## src/rtl/diila_trig_seq.sv

```systemverilog
// Multi-stage trigger sequencer for the logic analyzer: masked-compare stages with
// occurrence counts, configured over a Wishbone classic slave on the analyzer clock.
module diila_trig_seq #(
  parameter int unsigned STAGES     = 4,
  parameter int unsigned TRIG_WIDTH = 32
) (
  input  logic                  wb_clk_i,
  input  logic                  wb_rst_i,
  input  logic [7:2]            wb_adr_i,
  input  logic [31:0]           wb_dat_i,
  input  logic [3:0]            wb_sel_i,
  input  logic                  wb_we_i,
  input  logic                  wb_cyc_i,
  input  logic                  wb_stb_i,
  output logic [31:0]           wb_dat_o,
  output logic                  wb_ack_o,
  output logic                  wb_err_o,
  output logic                  wb_rty_o,
  input  logic [TRIG_WIDTH-1:0] trig_i,
  output logic                  trig_hit_o,
  output logic                  armed_o,
  output logic                  fired_o
);

  typedef enum logic [1:0] {
    IDLE  = 2'd0,
    ARMED = 2'd1,
    FIRED = 2'd2
  } state_t;

  localparam logic [3:0] STAGES_L = 4'(STAGES);

  logic [TRIG_WIDTH-1:0] value_r [STAGES];
  logic [TRIG_WIDTH-1:0] mask_r  [STAGES];
  logic [15:0]           count_r [STAGES];
  logic [3:0]            nstages_r;

  state_t      state_r;
  logic [2:0]  stage_r;
  logic [15:0] occ_r;
  logic        trig_hit_r;
  logic        ack_r;

  logic [5:0]  adr;
  logic        wr_en;
  logic        ctrl_wr;
  logic        abort_wr;
  logic        arm_wr;
  logic [3:0]  nstages_wr;

  logic [TRIG_WIDTH-1:0] cur_val;
  logic [TRIG_WIDTH-1:0] cur_mask;
  logic [15:0]           cur_count;
  logic [15:0]           count_eff;
  logic [15:0]           occ_next;
  logic                  match;
  logic                  last_stage;

  logic unused_sel;
  assign unused_sel = ^wb_sel_i;

  assign adr      = wb_adr_i;
  assign wr_en    = wb_stb_i & wb_cyc_i & wb_we_i;
  assign ctrl_wr  = wr_en && (adr == 6'd0);
  assign abort_wr = ctrl_wr & wb_dat_i[1];
  assign arm_wr   = ctrl_wr & wb_dat_i[0] & ~wb_dat_i[1];

  always_comb begin
    nstages_wr = wb_dat_i[3:0];
    if (wb_dat_i[3:0] == 4'd0)
      nstages_wr = 4'd1;
    else if (wb_dat_i[3:0] > STAGES_L)
      nstages_wr = STAGES_L;
  end

  // Current-stage selection as a mux loop keeps the index in range for any STAGES.
  always_comb begin
    cur_val   = '0;
    cur_mask  = '0;
    cur_count = 16'd1;
    for (int unsigned k = 0; k < STAGES; k++) begin
      if (stage_r == 3'(k)) begin
        cur_val   = value_r[k];
        cur_mask  = mask_r[k];
        cur_count = count_r[k];
      end
    end
  end

  assign match      = ((trig_i & cur_mask) == (cur_val & cur_mask));
  assign count_eff  = (cur_count == 16'd0) ? 16'd1 : cur_count;
  assign occ_next   = (occ_r == 16'hFFFF) ? occ_r : occ_r + 16'd1;
  assign last_stage = ({1'b0, stage_r} + 4'd1) >= nstages_r;

  always_ff @(posedge wb_clk_i) begin
    if (wb_rst_i) begin
      nstages_r <= 4'd1;
      for (int unsigned k = 0; k < STAGES; k++) begin
        value_r[k] <= '0;
        mask_r[k]  <= '0;
        count_r[k] <= 16'd1;
      end
    end else if (wr_en) begin
      if (adr == 6'd2)
        nstages_r <= nstages_wr;
      for (int unsigned k = 0; k < STAGES; k++) begin
        if (adr == 6'(16 + k)) value_r[k] <= wb_dat_i[TRIG_WIDTH-1:0];
        if (adr == 6'(32 + k)) mask_r[k]  <= wb_dat_i[TRIG_WIDTH-1:0];
        if (adr == 6'(48 + k)) count_r[k] <= wb_dat_i[15:0];
      end
    end
  end

  // Control writes take priority over sequencing, so a completing match on the
  // same cycle as an arm/abort write never produces a pulse.
  always_ff @(posedge wb_clk_i) begin
    if (wb_rst_i) begin
      state_r    <= IDLE;
      stage_r    <= '0;
      occ_r      <= '0;
      trig_hit_r <= 1'b0;
    end else begin
      trig_hit_r <= 1'b0;
      if (abort_wr) begin
        state_r <= IDLE;
        stage_r <= '0;
        occ_r   <= '0;
      end else if (arm_wr) begin
        state_r <= ARMED;
        stage_r <= '0;
        occ_r   <= '0;
      end else if (state_r == ARMED && match) begin
        if (occ_next < count_eff) begin
          occ_r <= occ_next;
        end else if (!last_stage) begin
          stage_r <= stage_r + 3'd1;
          occ_r   <= '0;
        end else begin
          state_r    <= FIRED;
          trig_hit_r <= 1'b1;
        end
      end
    end
  end

  always_ff @(posedge wb_clk_i) begin
    if (wb_rst_i)
      ack_r <= 1'b0;
    else
      ack_r <= ~ack_r & wb_stb_i & wb_cyc_i;
  end

  always_comb begin
    wb_dat_o = '0;
    case (adr)
      6'd1:    wb_dat_o = {occ_r, 9'd0, stage_r, 2'd0, state_r};
      6'd2:    wb_dat_o = {28'd0, nstages_r};
      default: begin
        for (int unsigned k = 0; k < STAGES; k++) begin
          if (adr == 6'(16 + k)) wb_dat_o = 32'(value_r[k]);
          if (adr == 6'(32 + k)) wb_dat_o = 32'(mask_r[k]);
          if (adr == 6'(48 + k)) wb_dat_o = {16'd0, count_r[k]};
        end
      end
    endcase
  end

  assign wb_ack_o   = ack_r;
  assign wb_err_o   = 1'b0;
  assign wb_rty_o   = 1'b0;
  assign trig_hit_o = trig_hit_r;
  assign armed_o    = (state_r == ARMED);
  assign fired_o    = (state_r == FIRED);

endmodule

```

## config.mk

```make
export PLATFORM = ihp-sg13g2
export DESIGN_NAME = diila_trig_seq
export DESIGN_NICKNAME = d
export VERILOG_FILES = /design/src/rtl/diila_trig_seq.sv
export SDC_FILE = /design/constraint.sdc
export NUM_CORES = 1
export LEC_CHECK = 0
export ABC_AREA = 1
export BUFFER_PORTS_ARGS = -buffer_cell sg13g2_buf_4
export CORE_ASPECT_RATIO = 0.5
export CORE_MARGIN = 30
export CORE_UTILIZATION = 50
export CTS_CLUSTER_DIAMETER = 200
export DETAILED_ROUTE_END_ITERATION = 8
export PLACE_DENSITY = 0.74
export REMOVE_ABC_BUFFERS = 1
export SKIP_CTS_REPAIR_TIMING = 1
export SKIP_LAST_GASP = 1
export SLEW_MARGIN = 10
export SYNTH_ARGS = -nofsm -noshare
export SYNTH_HDL_FRONTEND = slang
export SYNTH_SLANG_ARGS = --single-unit
```

## constraint.sdc

```tcl
create_clock -name wb_clk_i -period 4.7 [get_ports wb_clk_i]
set_clock_uncertainty 0.2 [all_clocks]
set_input_delay 0.235 -clock wb_clk_i [delete_from_list [all_inputs] [get_ports wb_clk_i]]
set_output_delay 0.235 -clock wb_clk_i [all_outputs]
set_load 0.1 [all_outputs]
```

==> impl_metrics.json <==
{
  "status": "finished, final reports clean",
  "fin_crit_sh": 0.812,
  "final_nets": 2736,
  "cp-start-kind": "flip-flop",
  "hold_path_class": "input port to flip-flop",
  "numClockSinks": 346,
  "place.gp.congestion": 0.515,
  "cp.arrival_ns": 3.77,
  "syn2layout_area_growth_pct": 20.7,
  "ys_ff_latch": 346,
  "dr.pass1.iters": 5,
  "antenna_found_initial": 0,
  "reg2reg_depth": 15,
  "reg2reg_slack_ns": 0.88,
  "synth_area_um2": 32700,
  "port_buffers": 110,
  "worstPathCellList": "nor3_1 -> buf_2 -> a22oi_1 -> nand3_1 -> xnor2_1 -> a21o_1 -> nand4_1 -> nor4_1 -> nand3_1 -> nor2_1 -> nand3_1 -> buf_1 -> buf_1 -> nand3_1 -> a21oi_2",
  "powerDensity_nw_per_um2": 175,
  "grt_max_degree": 9,
  "overflow": 0,
  "wirelength_metal2_um": 41000,
  "finalMaxSlewViolations": 0,
  "holdPathStages": 3,
  "crit_cells": 15,
  "cp_num_buf_inv": 3,
  "setup-tns-final_ns": 0,
  "slowest_stage": "nor3_1",
  "layout_common_cells": "466 x nand2_1, 346 x dfrbpq_1, 346 x tiehi",
  "vias": 17800,
  "final_cells": 2660,
  "drv_cap": 0,
  "end_kind": "flip-flop",
  "synth_cells": 2123,
  "synth_warnings": 1,
  "track_usage": 0.116,
  "total_power_uw": 6910,
  "path_delay_family": "simple AND/OR/NAND/NOR gates",
  "final_common_cell": "nand2_1",
  "rr_endpoint": "occ_r[12]",
  "grt_pass1_vias": 17300,
  "max_freq_mhz": 262,
  "leakagePower_uw": 1.77,
  "dr_wl_metal3_um": 43900,
  "ys.flop_type": "dfrbpq_1",
  "setup_viol": 0,
  "diodes": 0,
  "route.detailed.drc": 0,
  "h-tree-depth": 3,
  "finish.utilization": 0.615,
  "worst_pin_slew_ns": 0.717,
  "top_layer_used": "Metal5",
  "via_per_inst": 6.68,
  "hold_viol": 0,
  "hold_ws_ns": 0.0251,
  "peakVddDrop_mv": 7.33,
  "tap_cells": 0,
  "final.fill_count": 3311,
  "place_inst": 2589,
  "grt_pass1_wl_um": 135000,
  "required_ns": 4.66,
  "drive_gt1_frac": 0.0767,
  "period_minus_slack_ns": 3.82,
  "routed_wl_um": 92800,
  "start_util": 0.510,
  "clock_path_buffers": 3,
  "netlist-cell-type-count": 36,
  "coreArea_um2": 64100,
  "dieArea_um2": 101000,
  "crit_end": "occ_r[12]",
  "final_antenna_net_count": 0,
  "die_width_um": 422,
  "avgSynthCellArea_um2": 15.4,
  "rr_startpoint": "stage_r[2]",
  "cts_tree": "built",
  "wire_per_inst_um": 34.9,
  "clk_latency_ns": 0.28,
  "worst_path_most_repeated_cell": "nand3_1",
  "critPathMaxFanout": 8,
  "cp-startpoint": "stage_r[2]",
  "dp_hpwl_um": 70800,
  "critPathKind": "flip-flop to flip-flop",
  "yosysSeqAreaShare": 0.519,
  "drv_fanout": 0,
  "cts.reportedPaths.clkPinSlew_ns": 0.03,
  "fp.dieH_um": 241,
  "cp_slowest_stage_delay_ns": 0.59,
  "slew-limit-headroom": 0.714,
  "cts_root_buffer": "buf_16",
  "metal4_length_um": 6990,
  "grt_setup_unrepaired": "no",
  "pin_count": 117,
  "drt_iter0_drc": 1422,
  "cts_buffers": 53,
  "row_count": 47
}
-- Yosys cell counts, drive strengths merged (2+ instances only) --
master,n,share of area
a21oi,52,0.016
nor2b,42,0.012
a221oi,42,0.019
or2,9,0.0025
nand2,473,0.11
nand2b,6,0.0018
dfrbpq,346,0.52
inv,118,0.020
and4,2,0.00089
nand4,39,0.013
nand3b,5,0.0019
buf,186,0.050
nor3,17,0.0054
nor4,9,0.0037
a21o,10,0.0039
xnor2,24,0.011
nand3,43,0.012
and2,13,0.0036
a22oi,253,0.084
o21ai,341,0.095
nor2,90,0.020
-- worst register-to-register path: stages (launching register included) --
cell and delay, ns:
dfrbpq_1 0.22, nor3_1 0.59, buf_2 0.33, a22oi_1 0.12
nand3_1 0.07, xnor2_1 0.09, a21o_1 0.12, nand4_1 0.25
nor4_1 0.54, nand3_1 0.19, nor2_1 0.14, nand3_1 0.31
buf_1 0.21, buf_1 0.18, nand3_1 0.08, a21oi_2 0.06
-- through the flow --
step | worst slack (ns) | instance area [um^2]
after global placement | 1.14 | 36600
after global routing | 0.551 | 39400
after floorplan | 0.0179 | 33600
final | 0.885 | 39400
after CTS | 0.954 | 39200
after detailed placement | 0.976 | 36600
-- logic make-up after synthesis --
| kind of cell | after synthesis | synth area share |
|---|---|---|
| and+or+nand+nor | 749 | 0.183 |
| buffers and inverters | 304 | 0.0701 |
| AOI/OAI and AO/OA | 698 | 0.217 |
| other | 2 | 0.000444 |
| DFF | 346 | 0.519 |
| xor gates and xnor gates | 24 | 0.0107 |
-- final cells by class --
class / count / area (um^2) / area share
clock buffer: 58 / 2630 / 0.0667
inverter: 118 / 657 / 0.0167
multi-input combinational: 1471 / 13400 / 0.340
sequential: 346 / 17000 / 0.430
tie: 348 / 2530 / 0.0640
timing repair buffer: 319 / 3260 / 0.0826
-- how the worst min path moves through the flow --
stage	from	endpoint	slack, ns
final	wb_dat_i[9]	value_r[1][9]	0.03
after global routing	wb_dat_i[2]	value_r[0][2]	0.0007
after CTS	wb_rst_i	nstages_r[1]	-0.12
after detailed placement	wb_ack_o	wb_ack_o	0.06
after global placement	wb_ack_o	wb_ack_o	0.05
after floorplan	count_r[0][1]	count_r[0][1]	0.07
-- report_power, final --
group / internal (uW) / switching (uW)
clock: 1790 / 928
sequential: 3990 / 1.97
combinational: 52.4 / 145
total: 5830 / 1080
-- layer usage --
layer   track usage  vias up
Metal1            -     8415
Metal2        0.259     8249
Metal3        0.204     1020
Metal4      0.00386       72
Metal5      0.00127        -
-- sequential cells by signal, summed over array words and instances (netlist names) --
name / flops
stage_r: 3
trig_hit_o: 1
nstages_r: 3
value_r: 128
count_r: 64
state_r: 2
occ_r: 16
mask_r: 128
wb_ack_o: 1
Note: power is estimated with default switching activity, not from simulation.
